<file path="src/rtl/data_mem_controller.sv">
// rtl/data_mem_controller.sv - load/store slave translating byte-addressed accesses onto a 32-bit block RAM
//
// Purpose: accepts one load or store at a time from the execute stage and maps
// BYTE/WORD/DWORD accesses onto a 32-bit synchronous RAM with per-byte write enables.
// It sequences the RAM read latency behind a registered busy handshake.
//
// Ports:
//   clk_in, rst_in        clock, synchronous active-high reset
//   addr, mem_width       byte address and access width (0=BYTE, 1=WORD, 2=DWORD)
//   dispatch_read/write   request strobes, sampled only while idle
//   write_data            store data, right-justified
//   read_data             load result, right-justified, zero-extended, held until next load
//   busy                  request in flight
//   access_err            sticky error flag
//   ram_addr/we/din/dout  block RAM interface
module data_mem_controller #(
  parameter int DEPTH       = 4096,
  parameter int RAM_LATENCY = 2
) (
  input  logic                     clk_in,
  input  logic                     rst_in,
  input  logic [31:0]              addr,
  input  logic [1:0]               mem_width,
  input  logic                     dispatch_read,
  input  logic                     dispatch_write,
  input  logic [31:0]              write_data,
  output logic [31:0]              read_data,
  output logic                     busy,
  output logic                     access_err,
  output logic [$clog2(DEPTH)-1:0] ram_addr,
  output logic [3:0]               ram_we,
  output logic [31:0]              ram_din,
  input  logic [31:0]              ram_dout
);

  localparam int         AW       = $clog2(DEPTH);
  localparam logic [2:0] LAT_INIT = 3'(RAM_LATENCY - 1);

  typedef enum logic [1:0] {IDLE, RD_WAIT, RD_CAPTURE, WR} state_t;

  state_t      state, state_nx;
  logic [2:0]  lat_cnt;
  logic [1:0]  lane_q;
  logic [1:0]  width_q;
  logic        accept;
  logic        misaligned;
  logic        out_of_range;
  logic        req_err;
  logic [3:0]  we_calc;
  logic [31:0] din_calc;
  logic [31:0] dout_shifted;
  logic [31:0] rd_sel;

  assign accept = (state == IDLE) && (dispatch_read || dispatch_write);

  // Request decode
  always_comb begin
    misaligned   = ((mem_width == 2'd1) && addr[0]) ||
                   ((mem_width == 2'd2) && (addr[1:0] != 2'b00));
    out_of_range = addr >= 32'(4 * DEPTH);
    req_err      = (dispatch_read && dispatch_write) || (mem_width == 2'd3) ||
                   misaligned || out_of_range;
  end

  // Lane steering for stores: enables shifted to the lane, data replicated
  // across all lanes so the enabled byte(s) always see the right bits.
  always_comb begin
    we_calc  = 4'b1111;
    din_calc = write_data;
    case (mem_width)
      2'd0: begin
        we_calc  = 4'b0001 << addr[1:0];
        din_calc = {4{write_data[7:0]}};
      end
      2'd1: begin
        we_calc  = 4'b0011 << addr[1:0];
        din_calc = {2{write_data[15:0]}};
      end
      default: begin
        we_calc  = 4'b1111;
        din_calc = write_data;
      end
    endcase
  end

  // Lane extraction for loads, using the lane/width latched at accept
  always_comb begin
    dout_shifted = ram_dout >> {lane_q, 3'b000};
    case (width_q)
      2'd0:    rd_sel = {24'b0, dout_shifted[7:0]};
      2'd1:    rd_sel = {16'b0, dout_shifted[15:0]};
      default: rd_sel = ram_dout;
    endcase
  end

  // FSM: state register
  always_ff @(posedge clk_in) begin
    if (rst_in) state <= IDLE;
    else        state <= state_nx;
  end

  // FSM: next state. Error requests borrow WR for their single busy cycle
  // with no write enable raised.
  always_comb begin
    state_nx = state;
    case (state)
      IDLE: begin
        if (accept) begin
          if (req_err || dispatch_write) state_nx = WR;
          else                           state_nx = RD_WAIT;
        end
      end
      RD_WAIT:    if (lat_cnt == 3'd0) state_nx = RD_CAPTURE;
      RD_CAPTURE: state_nx = IDLE;
      WR:         state_nx = IDLE;
      default:    state_nx = IDLE;
    endcase
  end

  // FSM: outputs. busy derives only from the state register.
  always_comb begin
    busy = (state != IDLE);
  end

  // Datapath registers
  always_ff @(posedge clk_in) begin
    if (rst_in) begin
      read_data  <= '0;
      access_err <= 1'b0;
      ram_addr   <= '0;
      ram_we     <= '0;
      ram_din    <= '0;
      lat_cnt    <= '0;
      lane_q     <= '0;
      width_q    <= '0;
    end else begin
      ram_we <= '0;
      if (accept) begin
        lane_q  <= addr[1:0];
        width_q <= mem_width;
        lat_cnt <= LAT_INIT;
        if (req_err) begin
          access_err <= 1'b1;
        end else begin
          ram_addr <= addr[AW+1:2];
          if (dispatch_write) begin
            ram_we  <= we_calc;
            ram_din <= din_calc;
          end
        end
      end else begin
        if ((state == RD_WAIT) && (lat_cnt != 3'd0)) lat_cnt <= lat_cnt - 3'd1;
        if (state == RD_CAPTURE)                      read_data <= rd_sel;
      end
    end
  end

endmodule

</file>
<file path="config.mk">
export PLATFORM = ihp-sg13g2
export DESIGN_NAME = data_mem_controller
export DESIGN_NICKNAME = d
export VERILOG_FILES = /design/src/rtl/data_mem_controller.sv
export SDC_FILE = /design/constraint.sdc
export NUM_CORES = 1
export LEC_CHECK = 0
export ABC_AREA = 1
export BUFFER_PORTS_ARGS = -buffer_cell sg13g2_buf_2
export CORE_UTILIZATION = 53
export DETAILED_ROUTE_END_ITERATION = 8
export PLACE_DENSITY_LB_ADDON = 0.15
export SETUP_SLACK_MARGIN = 0.1
export SLEW_MARGIN = 20
export SYNTH_ARGS = -nofsm -noshare
export SYNTH_HDL_FRONTEND = slang
export SYNTH_SLANG_ARGS = --single-unit
</file>
<file path="constraint.sdc">
create_clock -name clk_in -period 1.3 [get_ports clk_in]
set_input_delay 0.13 -clock clk_in [delete_from_list [all_inputs] [get_ports clk_in]]
set_output_delay 0.13 -clock clk_in [all_outputs]
set_load 0.01 [all_outputs]
</file>
Word level (Yosys, flattened, before mapping)

Index checks and enable logic that the tools add are counted.

Bitwise gates (word level): 3
Shifts and indexed selects: 3
Order comparisons: 1
$add $sub $neg: 1
Equal/unequal tests: 9
Reduce and logical (&&, ||, !) cells: 27
Mux-type cells: 9

Operators by type and width:

| kind                                                  | count |
|---|---|
| case mux 32 bit (2 select lines)                      | 2 |
| >= comparator 32 x 15 -> 1 bit, second input constant | 1 |
| >> shifter 32 x 5 -> 16 bit                           | 1 |
| == test 2 bit, second input constant                  | 4 |
| case mux 4 bit (2 select lines)                       | 1 |
| AND reduction 2 bit                                   | 4 |
| == test 2 x 1 -> 1 bit, second input constant         | 3 |
| zero test 2 bit                                       | 3 |
| logical OR 1 bit                                      | 6 |
| 2-to-1 mux 2 bit                                      | 3 |
| case mux 2 bit (3 select lines)                       | 1 |
| nonzero test 2 bit                                    | 3 |
| logical AND 1 bit                                     | 5 |
| != test 2 bit, second input constant                  | 2 |
| OR reduction 2 bit                                    | 2 |
| OR reduction 4 bit                                    | 1 |
| << shifter 1 x 2 -> 4 bit, first input constant       | 1 |
| << shifter 2 x 2 -> 4 bit, first input constant       | 1 |
| zero test 3 bit                                       | 1 |
| inverter 1 bit                                        | 3 |
| AND reduction 3 bit                                   | 1 |
| nonzero test 3 bit                                    | 1 |
| subtractor 3 x 1 -> 3 bit, second input constant      | 1 |
| 2-to-1 mux 1 bit                                      | 2 |

Bits of input ports: 102
Logic and storage cells: 63
Bits in registers: 90

Logic depth before layout (Yosys ltp)

Gate-level depths: netlist of run 1.

Word-level depth: 9
Depth in mapped cells: 12
Gate-level depth less buffers: 9

Worst setup path before layout of run 1

No wires, ideal clock.

Path kind: input to register
From: in dispatch_write
To: reg ram_din[10]
Data arrival time: 0.949 ns
Buffers on the path: 3
Setup slack: 0.231 ns
Required time: 1.181 ns
Setup time: 0.119 ns
Cell stages on the path: 11
Path through: buf_8 > nand2_2 > nand2_1 > nor2_1 > nand2_2 > nor3_2 > nand2_2 > buf_8 > buf_8 > nand2_1 > nor2b_2

Longest elaborated chain between the ends: 6
Elaborated cells between the ends (all ways): 8

Ends and longest elaborated chain:

| element                                | RTL line | text |
|---|---|---|
| from (decl)                            | 25       | `input logic dispatch_write,` |
| logical AND 1 bit                      | 61       | `req_err = (dispatch_read && dispatch_write) \|\| (mem_width == 2'd3) \|\|` |
| logical OR 1 bit (2 in a row)          | 61       |  |
| logical OR 1 bit                       | 62       | `misaligned \|\| out_of_range;` |
| inverter 1 bit (no source line)        | -        |  |
| AND reduction 3 bit (no source line) * | -        |  |
| to (signal assigned)                   | 148      | `ram_din <= din_calc;` |
| to (decl)                              | 32       | `output logic [31:0] ram_din,` |

Mark *: on every way between the ends. The rest lies on a longest branch, timed or not.
A chain may end at the register's enable or synchronous reset.

Worst setup path in the final report of run 1

From: reg state[1]
To: reg ram_addr[6]

Longest elaborated chain between the ends: 3

Ends and longest elaborated chain:

| element                              | RTL line | text |
|---|---|---|
| from (decl)                          | 41       | `state_t state, state_nx;` |
| from (signal assigned)               | 99       | `else state <= state_nx;` |
| zero test 2 bit                      | 54       | `assign accept = (state == IDLE) && (dispatch_read \|\| dispatch_write);` |
| logical AND 1 bit                    | 54       |  |
| AND reduction 2 bit (no source line) | -        |  |
| to (signal assigned)                 | 145      | `ram_addr <= addr[AW+1:2];` |
| to (decl)                            | 30       | `output logic [$clog2(DEPTH)-1:0] ram_addr,` |

Every way passes these cells.

==> metrics.md, run 1 <==
| Metric | Value |
|---|---|
| Synth cell count leaders | `nand2_1 (107), a21oi_1 (91), dfrbpq_1 (90), inv_1 (89), nor2_1 (60)` |
| Filler instances | `812` |
| CP Class | `register to register` |
| Distinct cell type count after synthesis | `20` |
| TritonCTS clock tree | `done` |
| CP required | `1.49 ns` |
| Rel. slew slack | `0.8394` |
| RR Startpoint | `state[1]` |
| Multi-input logic area | `0.003930 mm²` |
| Ranking of synthesized cells by area | `dfrbpq_1 (47%), a21oi_1 (8.9%), nand2_1 (8.3%)` |
| Seq cells post-synth | `90` |
| HP Class | `input pin to register` |
| Startpoint Class | `register` |
| Vias in the first global route | `5587` |
| Worst Hold End | `read_data[20]` |
| Drt drc | `0` |
| Routed WL | `23.11 mm` |
| Top-count cell post-synth | `nand2_1` |
| Crit Path Max Fanout | `8` |
| Post-Syn Area | `0.009304 mm²` |
| Max-fanout violation count | `1` |
| Peak supply drop | `7390 µV` |
| Clk slew on worst S/H paths | `0.04 ns` |
| Clock power share | `0.260` |
| Crit share post-route | `0.8553` |
| Worst-case clock buffer depth | `2` |
| Worst r2r path cells | `7` |
| Row cnt | `34` |
| Pint | `0.005131 W` |
| Largest net degree at the start of global routing | `17` |
| Worst Skew | `0.005114 ns` |
| Worst hold start | `ram_dout[20]` |
| # Taps | `0` |
| Net Sw Power | `0.001247 W` |
| Max-Cap Viols | `0` |
| Syn avg cell area | `13.62 µm²` |
| Synth Flop Type | `dfrbpq_1` |
| Slew Limit Fails | `0` |
| Max frequency | `899.4 MHz` |
| Hpwl dp | `18.72 mm` |
| WP data arrival | `1.30 ns` |
| GPL Wtd Cong | `0.5879` |
| Fin util | `0.7488` |
| First-pass GRT wire length | `36.22 mm` |
| Initial antenna violation count | `0` |
| Vias per cell | `5.306` |
| Worst Tran Pin Value | `0.4026 ns` |
| Clock Sink Count | `90` |
| Clk root buf | `buf_4` |
| Sw Ratio | `0.1956` |
| Critical path endpoint category | `register` |
| Fin Hold WS | `0.01455 ns` |
| CTS Buf Count | `17` |
| Post-synth top area share | `0.4739` |
| Status | `finished, violations left` |
| Hold Path Depth | `3` |
| RSZ-0062 raised after global routing | `yes` |
| H-tree depth | `4` |
| Vias | `5518` |
| Combinational power share | `0.128` |
| Layout cell share with drive strength beyond 1 | `0.2346` |
| Final min period | `1.112 ns` |
| Failing checks | `max-fanout violations` |
| Port bufs | `183` |
| Final Hold Viols | `0` |
| Tot Pwr | `0.006378 W` |
| Worst slack at placement | `-0.05009 ns` |
| Remaining global-route overflow | `0` |
| Placed Cells incl. Taps | `984` |
| Post-Layout Cell Count | `1040` |
| Reg area | `0.004409 mm²` |
| Drt first-iter violations | `459` |
| Core region area | `0.01696 mm²` |
| Pleak | `342.5 nW` |
| P per Cell Area | `502.1 mW/mm²` |
| Ys Warns | `1` |
| R2R Setup Slk | `0.19 ns` |
| Largest area contributor in the synthesized netlist | `dfrbpq_1` |
| Seq pwr share | `0.612` |
| Die Height | `167.5 µm` |
| All-Layer GR Usage | `0.1111` |
| Nets@finish | `1138` |
| Wire per inst | `22.22 µm` |
| Die width | `167.5 µm` |
| Worst-skew pair later-pin latency | `0.33 ns` |
| Num ports | `184` |
| Final worst slack | `0.1882 ns` |
| Sequential area share after synthesis | `0.4739` |
| FF-to-FF End | `ram_addr[6]` |
| Post-DRT Antenna Nets | `0` |
| Starting Density | `0.5484` |
| Critical Path Start | `state[1]` |
| Die area | `0.02805 mm²` |
| Diodes inserted | `0` |
| Gate Count Post-Synth | `683` |
| DRT Pass-1 Iters | `5` |
| Final setup viols | `0` |
| Area grow syn2layout | `36.52%` |
-- power groups by stage --
stage | Combinational [W] | Clock, W | Sequential [W]
floorplan | 0.000418 | 0 | 0.00395
global placement | 0.000721 | 0 | 0.00394
detailed placement | 0.000748 | 0 | 0.00394
CTS | 0.000799 | 0.00169 | 0.00390
global route | 0.000909 | 0.00180 | 0.00391
finish | 0.000818 | 0.00166 | 0.00390
-- cell families after synthesis --
kind of cell | Yosys count | share of synthesized area
AND/OR/NAND/NOR | 305 | 0.2777
buffers and inverters | 139 | 0.1034
AO/OA/AOI/OAI | 148 | 0.1443
other | 1 | 0.0007800
flip-flops | 90 | 0.4739
-- cell usage in the layout, fill, tap and decap left out, types with 3 or more instances in the layout --
master / count
buf_1: 69
nor2_2: 4
nor3_1: 27
nand2_1: 107
nand4_1: 32
buf_4: 3
nor2_1: 59
nand3_1: 19
dfrbpq_1: 90
inv_1: 95
buf_2: 193
nand2_2: 15
dlygate4sd3_1: 25
a21oi_1: 91
o21ai_1: 57
nor2b_1: 34
tiehi: 90
buf_8: 20
nor2b_2: 6
-- layout make-up --
class / count / share of cell area
inverter: 91 / 0.03957
multi-input combinational: 453 / 0.3094
clock buffer: 17 / 0.03085
sequential: 90 / 0.3471
clock inverter: 6 / 0.002571
tie: 90 / 0.05142
timing repair buffer: 293 / 0.2191
-- critical path, cell delays in order, from the launching register on --
cell and delay [ns]:
dfrbpq_1 0.21, nor2_2 0.09, o21ai_1 0.10, nor3_2 0.12, buf_2 0.13, buf_2 0.13
nor2_1 0.06, nor3_1 0.12
-- timing repair --
| action | 4_1_cts | 5_1_grt |
|---|---|---|
| setup endpoints to repair | 6 | 49 |
| resized for setup | 2 | 5 |
| pin swaps | 0 | 2 |
| gates cloned | 0 | 0 |
| setup buffers | 0 | 8 |
| hold buffers | 25 | 0 |
| endpoints found under the hold margin | 25 | 0 |
-- state kept, by name, indices dropped and copies added (netlist names), 2 cells and up --
name       cells
lane_q         2
lat_cnt        3
ram_addr      12
ram_din       32
ram_we         4
read_data     32
state          2
width_q        2
-- metrics by stage --
step | cell area (µm²) | TNS (ns)
global placement | 11800 | 0
CTS | 12630 | 0
floorplan | 9950 | 0
global route | 12700 | 0
finish | 12700 | 0
detailed placement | 11800 | -0.05009
-- routing by layer --
layer / share of wire / track usage / vias up / wire [µm]
Metal5: 0.00048 / 0 / - / 11
Metal4: 0.046 / 0.005527 / 4 / 1064
Metal3: 0.44 / 0.1684 / 180 / 10100
Metal2: 0.52 / 0.2848 / 2438 / 11940
Metal1: - / - / 2896 / -
-- how the worst max path moves through the flow --
stage	end	depth (start not counted)
2_1_floorplan	ram_din[10]	11
3_3_place_gp	ram_addr[10]	10
3_5_place_dp	ram_addr[6]	11
4_1_cts	ram_addr[6]	7
5_1_grt	read_data[5]	6
6_report	ram_addr[6]	7
Power figures use the tool's default switching activity.
==> run 2: changes to the inputs <==
--- a/config.mk
+++ b/config.mk
@@ -7,7 +7,7 @@
 export LEC_CHECK = 0
 export ABC_AREA = 1
 export BUFFER_PORTS_ARGS = -buffer_cell sg13g2_buf_2
-export CORE_UTILIZATION = 53
+export CORE_UTILIZATION = 50
 export DETAILED_ROUTE_END_ITERATION = 8
 export PLACE_DENSITY_LB_ADDON = 0.15
 export SETUP_SLACK_MARGIN = 0.1
==> run 2 against run 1 <==
  * The run still ends with max-fanout violations unresolved
  * Wire length grew 3.3%
  * Via count is 0.14% lower
  * Setup slack worse by 0.0049 ns
  * Sequential cell count did not move
==> metrics.md, run 2 (synthesis gave the netlist of run 1 again) <==
| Metric | Value |
|---|---|
| Wire length on Metal3 | `10.39 mm` |
| CTS Buf Count | `17` |
| Nets@finish | `1129` |
| Failing checks | `max-fanout violations` |
| Largest net degree at the start of global routing | `17` |
| Final worst slack | `0.1833 ns` |
| TritonCTS clock tree | `done` |
| Max-fanout violation count | `1` |
| Peak supply drop | `7829 µV` |
| Delay-heaviest family, CP | `simple AND/OR/NAND/NOR gates` |
| Vias per cell | `5.344` |
| Critical path endpoint category | `register` |
| Final Hold Viols | `0` |
| Worst-skew pair later-pin latency | `0.33 ns` |
| Num ports | `184` |
| Fin Hold WS | `0.01044 ns` |
| Post-Layout Cell Count | `1031` |
| Wire per inst | `23.16 µm` |
| Pleak | `405.2 nW` |
| Initial antenna violation count | `0` |
| Worst Skew | `0.006245 ns` |
| All-Layer GR Usage | `0.1099` |
| Slowest stage delay, CP | `0.21 ns` |
| Setup_tns | `0 ns` |
| Max-Cap Viols | `0` |
| Worst Tran Pin Value | `0.4144 ns` |
| Largest registers | `ram_din (32), read_data (32), ram_addr (12)` |
| Worst slack at placement | `0.01682 ns` |
| WL Metal2 | `12.69 mm` |
| Max frequency | `895.5 MHz` |
| P per Cell Area | `508.2 mW/mm²` |
| Startpoint Class | `register` |
| Clk slew on worst S/H paths | `0.04 ns` |
| Placed Cells incl. Taps | `983` |
| Core region area | `0.01797 mm²` |
| CP cell instances | `nor2_2 -> o21ai_1 -> buf_2 -> inv_2 -> buf_4 -> nand4_1 -> nand2_1 -> nor2b_1` |
| Starting Density | `0.5177` |
| Rel. slew slack | `0.8347` |
| Wire length on Metal4 | `781 µm` |
| Hpwl dp | `19.27 mm` |
| RSZ-0062 raised after global routing | `yes` |
| CP required | `1.52 ns` |
| Routed WL | `23.88 mm` |
| Die area | `0.02938 mm²` |
| Final min period | `1.117 ns` |
| Remaining global-route overflow | `0` |
| Clock Sink Count | `90` |
| Final setup viols | `0` |
| Commonest non-fill, non-tap cell in the layout | `buf_2` |
| Filler instances | `914` |
| Layout cell share with drive strength beyond 1 | `0.2396` |
| Area grow syn2layout | `35.55%` |
| Drt drc | `0` |
| Top routing layer in use | `Metal5` |
| Status | `finished, violations left` |
| Diodes inserted | `0` |
| Reg area | `0.004409 mm²` |
| Post-DRT Antenna Nets | `0` |
| Worst-case clock buffer depth | `2` |
| Die Height | `171.4 µm` |
| Clk root buf | `buf_4` |
| Crit Path Max Fanout | `8` |
| Vias in the first global route | `5650` |
| DRT Pass-1 Iters | `4` |
| Crit share post-route | `0.8590` |
| Multi-input logic area | `0.003930 mm²` |
| Port bufs | `183` |
| Drt first-iter violations | `317` |
| GPL Wtd Cong | `0.5973` |
| Commonest cells after routing, fill and taps aside | `buf_2 (196), nand2_1 (107), inv_1 (95), a21oi_1 (91)` |
| # Taps | `0` |
| WP data arrival | `1.33 ns` |
| Row cnt | `35` |
| Slowest CP cell | `dfrbpq_1` |
| Die width | `171.4 µm` |
| Vias | `5510` |
| H-tree depth | `4` |
| First-pass GRT wire length | `36.76 mm` |
| Slew Limit Fails | `0` |
| HP Class | `input pin to register` |
| CP Class | `register to register` |
| Buf+Inv Stages, Crit Path | `3` |
-- run 2: cell count changes in the layout (fill, tap and decap cells not counted) --
cell / delta
dlygate4sd3_1: -1
buf_8: -2
buf_4: +2
buf_1: -11
inv_4: -1
buf_2: +3
inv_2: +1
-- run 2: cell type report --
class	instances	area share
flip-flops and latches	90	0.3496
multi-input cells	453	0.3116
repair buffers	284	0.2138
tie cells	90	0.05179
inverters	91	0.03956
clock buffers	17	0.03107
clock inverters	6	0.002590
-- run 2: what timing repair did --
item                                   4_1_cts  5_1_grt
resized for setup                            2        7
pin swaps                                    1        0
hold buffers                                21        3
setup buffers                                1        0
setup endpoints to repair                   25       37
endpoints found under the hold margin       21        3
-- run 2: tightest hold or removal path: stages --
cell and delay [ns]:
buf_2 0.07, nand3_1 0.05, a21oi_1 0.06
-- run 2: power by group --
| part | switching (W) | total, W | internal [W] |
|---|---|---|---|
| Sequential | 0.0000417 | 0.00391 | 0.00386 |
| Clock | 0.000745 | 0.00169 | 0.000942 |
| Combinational | 0.000493 | 0.000817 | 0.000324 |
| Total | 0.00128 | 0.00641 | 0.00513 |
-- run 2: stage by stage --
stage / power (W) / util / cell area [µm²]
floorplan: 0.004363 / - / 9950
global placement: 0.004666 / 0.6544 / 11760
detailed placement: 0.004689 / 0.6544 / 11760
CTS: 0.006400 / 0.6978 / 12540
global route: 0.006641 / 0.7018 / 12610
finish: 0.006409 / 0.7018 / 12610
-- run 2: path summary, 6_finish.rpt --
kind	from	endpoint	slack, ns	cells after the start
setup / recovery	state[1]	ram_din[25]	0.18	8
hold reg to reg	width_q[0]	width_q[0]	0.29	2
hold / removal	ram_dout[25]	read_data[25]	0.01	3
setup reg to reg	state[1]	ram_din[25]	0.18	8
-- run 2: per-layer routing --
layer   vias to the layer above  global-route usage
Metal1                     2869                   -
Metal2                     2483              0.2795
Metal3                      156              0.1703
Metal4                        2            0.001398
Metal5                        -                   0
==> run 3: changes to the inputs <==
--- a/config.mk
+++ b/config.mk
@@ -9,7 +9,7 @@
 export BUFFER_PORTS_ARGS = -buffer_cell sg13g2_buf_2
 export CORE_UTILIZATION = 50
 export DETAILED_ROUTE_END_ITERATION = 8
-export PLACE_DENSITY_LB_ADDON = 0.15
+export PLACE_DENSITY = 0.79
 export SETUP_SLACK_MARGIN = 0.1
 export SLEW_MARGIN = 20
 export SYNTH_ARGS = -nofsm -noshare
==> run 3 against run 2 <==
  * The flow still finishes with violations (max-fanout violations)
  * Hold slack improved by 0.014 ns
  * Die area did not move
  * Sequential cell count did not move
  * Design area rose by 1.2%
  * Critical path depth fell by 1
  * First-iteration DRC count rose by 21%
  * Cell count rose by 0.68%
  * Wire length fell by 5.2%
  * Power fell by 0.29%
  * Clock skew fell by 0.0021 ns
  * Critical endpoint is now read_data[8]
==> metrics.md, run 3 (synthesis gave the netlist of run 1 again) <==
| Metric | Value |
|---|---|
| Status | `finished, violations left` |
| Failing checks | `max-fanout violations` |
| Crit share post-route | `0.8548` |
| Placed Cells incl. Taps | `983` |
| Max frequency | `899.9 MHz` |
| Commonest cells after routing, fill and taps aside | `buf_2 (194), nand2_1 (107), inv_1 (94), a21oi_1 (91)` |
| Commonest non-fill, non-tap cell in the layout | `buf_2` |
| Max-Cap Viols | `0` |
| Crit Path Max Fanout | `8` |
| Routed WL | `22.64 mm` |
| Final setup viols | `0` |
| Largest net degree at the start of global routing | `17` |
| # Taps | `0` |
| Pleak | `399.6 nW` |
| Die area | `0.02938 mm²` |
| CTS Buf Count | `17` |
| CP Class | `register to register` |
| Diodes inserted | `0` |
| Post-DRT Antenna Nets | `0` |
| Area grow syn2layout | `37.17%` |
| Drt drc | `0` |
| Filler instances | `914` |
| Clk slew on worst S/H paths | `0.04 ns` |
| Clock Sink Count | `90` |
| All-Layer GR Usage | `0.1053` |
| HP Class | `input pin to register` |
| Row cnt | `35` |
| Wire per inst | `21.81 µm` |
| Drt first-iter violations | `382` |
| Worst slack at placement | `0.03076 ns` |
| H-tree depth | `4` |
| Die width | `171.4 µm` |
| Final worst slack | `0.1888 ns` |
| Starting Density | `0.5177` |
| Remaining global-route overflow | `0` |
| Vias in the first global route | `5502` |
| Core region area | `0.01797 mm²` |
| Startpoint Class | `register` |
| Worst Tran Pin Value | `0.3691 ns` |
| Vias | `5377` |
| Hpwl dp | `18.26 mm` |
| Max-fanout violation count | `1` |
| WP data arrival | `1.32 ns` |
| Rel. slew slack | `0.8528` |
| P per Cell Area | `500.7 mW/mm²` |
| Worst-skew pair later-pin latency | `0.33 ns` |
| Setup_tns | `0 ns` |
| Final Hold Viols | `0` |
| Peak supply drop | `7509 µV` |
| Post-Layout Cell Count | `1038` |
| Layout cell share with drive strength beyond 1 | `0.2408` |
| Die Height | `171.4 µm` |
| RSZ-0062 raised after global routing | `yes` |
| Slew Limit Fails | `0` |
| Largest registers | `ram_din (32), read_data (32), ram_addr (12)` |
| Worst-case clock buffer depth | `2` |
| Nets@finish | `1136` |
| Vias per cell | `5.180` |
| Worst Skew | `0.004098 ns` |
| GPL Wtd Cong | `0.5910` |
| Initial antenna violation count | `0` |
| Num ports | `184` |
| Port bufs | `183` |
| Final min period | `1.111 ns` |
| First-pass GRT wire length | `34.96 mm` |
| Critical path endpoint category | `register` |
| TritonCTS clock tree | `done` |
| Clk root buf | `buf_4` |
| CP required | `1.51 ns` |
| DRT Pass-1 Iters | `5` |
[run 3: cell types whose count changed in the layout (fill, tap and decap cells not counted), sizes merged]
| cell | before | now |
|---|---|---|
| dlygate4sd3 | 24 | 30 |
| buf | 277 | 278 |
[run 3: cell type report]
| class | instances | area, µm² | area share |
|---|---|---|---|
| Sequential cell | 90 | 4409 | 0.3455 |
| Multi-Input combinational cell | 453 | 3930 | 0.3079 |
| Timing Repair Buffer | 291 | 2845 | 0.2229 |
| Tie cell | 90 | 653.2 | 0.05118 |
| Inverter | 91 | 500.8 | 0.03924 |
| Clock buffer | 17 | 391.9 | 0.03071 |
| Clock inverter | 6 | 32.66 | 0.002559 |
[run 3: repair_timing]
| item | in CTS | in global routing |
|---|---|---|
| pin swaps | 0 | 2 |
| setup buffers | 2 | 0 |
| endpoints found under the hold margin | 28 | 2 |
| hold buffers | 28 | 2 |
| resized for setup | 0 | 6 |
| endpoints found under the setup margin | 6 | 28 |
[run 3: per-layer routing]
layer | wire length (µm) | up-vias | track usage
Metal5 | 21 | - | 0
Metal4 | 1188 | 4 | 0.006366
Metal3 | 9810 | 181 | 0.1632
Metal2 | 11620 | 2302 | 0.2624
Metal1 | - | 2890 | -
[run 3: critical path: stages (launching register included)]
cell	delay, ns
dfrbpq_1	0.22
inv_1	0.06
nor2_1	0.11
buf_4	0.16
buf_2	0.14
buf_1	0.15
o21ai_1	0.09
a21oi_1	0.07
[run 3: path summary, 6_finish.rpt]
check             cells past startpoint       endpoint         start  slack (ns)
setup reg to reg                      7   read_data[8]      state[1]        0.19
hold reg to reg                       2     width_q[0]    width_q[0]        0.29
setup / recovery                      7   read_data[8]      state[1]        0.19
hold / removal                        3  read_data[27]  ram_dout[27]        0.02
[run 3: report_power, final]
| part | total, W | switching, W | internal, W |
|---|---|---|---|
| logic | 0.000830 | 0.000484 | 0.000346 |
| registers | 0.00390 | 0.0000402 | 0.00386 |
| clock network | 0.00166 | 0.000714 | 0.000941 |
[run 3: metrics by stage]
| stage | hold WS, ns | area [µm²] | utilization | power, W |
|---|---|---|---|---|
| 6_report | 0.02437 | 12760 | 0.7101 | 0.006391 |
| 3_3_place_gp | 0.2838 | 11810 | 0.6573 | 0.004681 |
| 5_1_grt | 0.003188 | 12760 | 0.7101 | 0.006635 |
| 4_1_cts | 0.003987 | 12710 | 0.7072 | 0.006403 |
| 2_1_floorplan | 0.2367 | 9950 | - | 0.004363 |
| 3_5_place_dp | 0.2888 | 11810 | 0.6573 | 0.004692 |
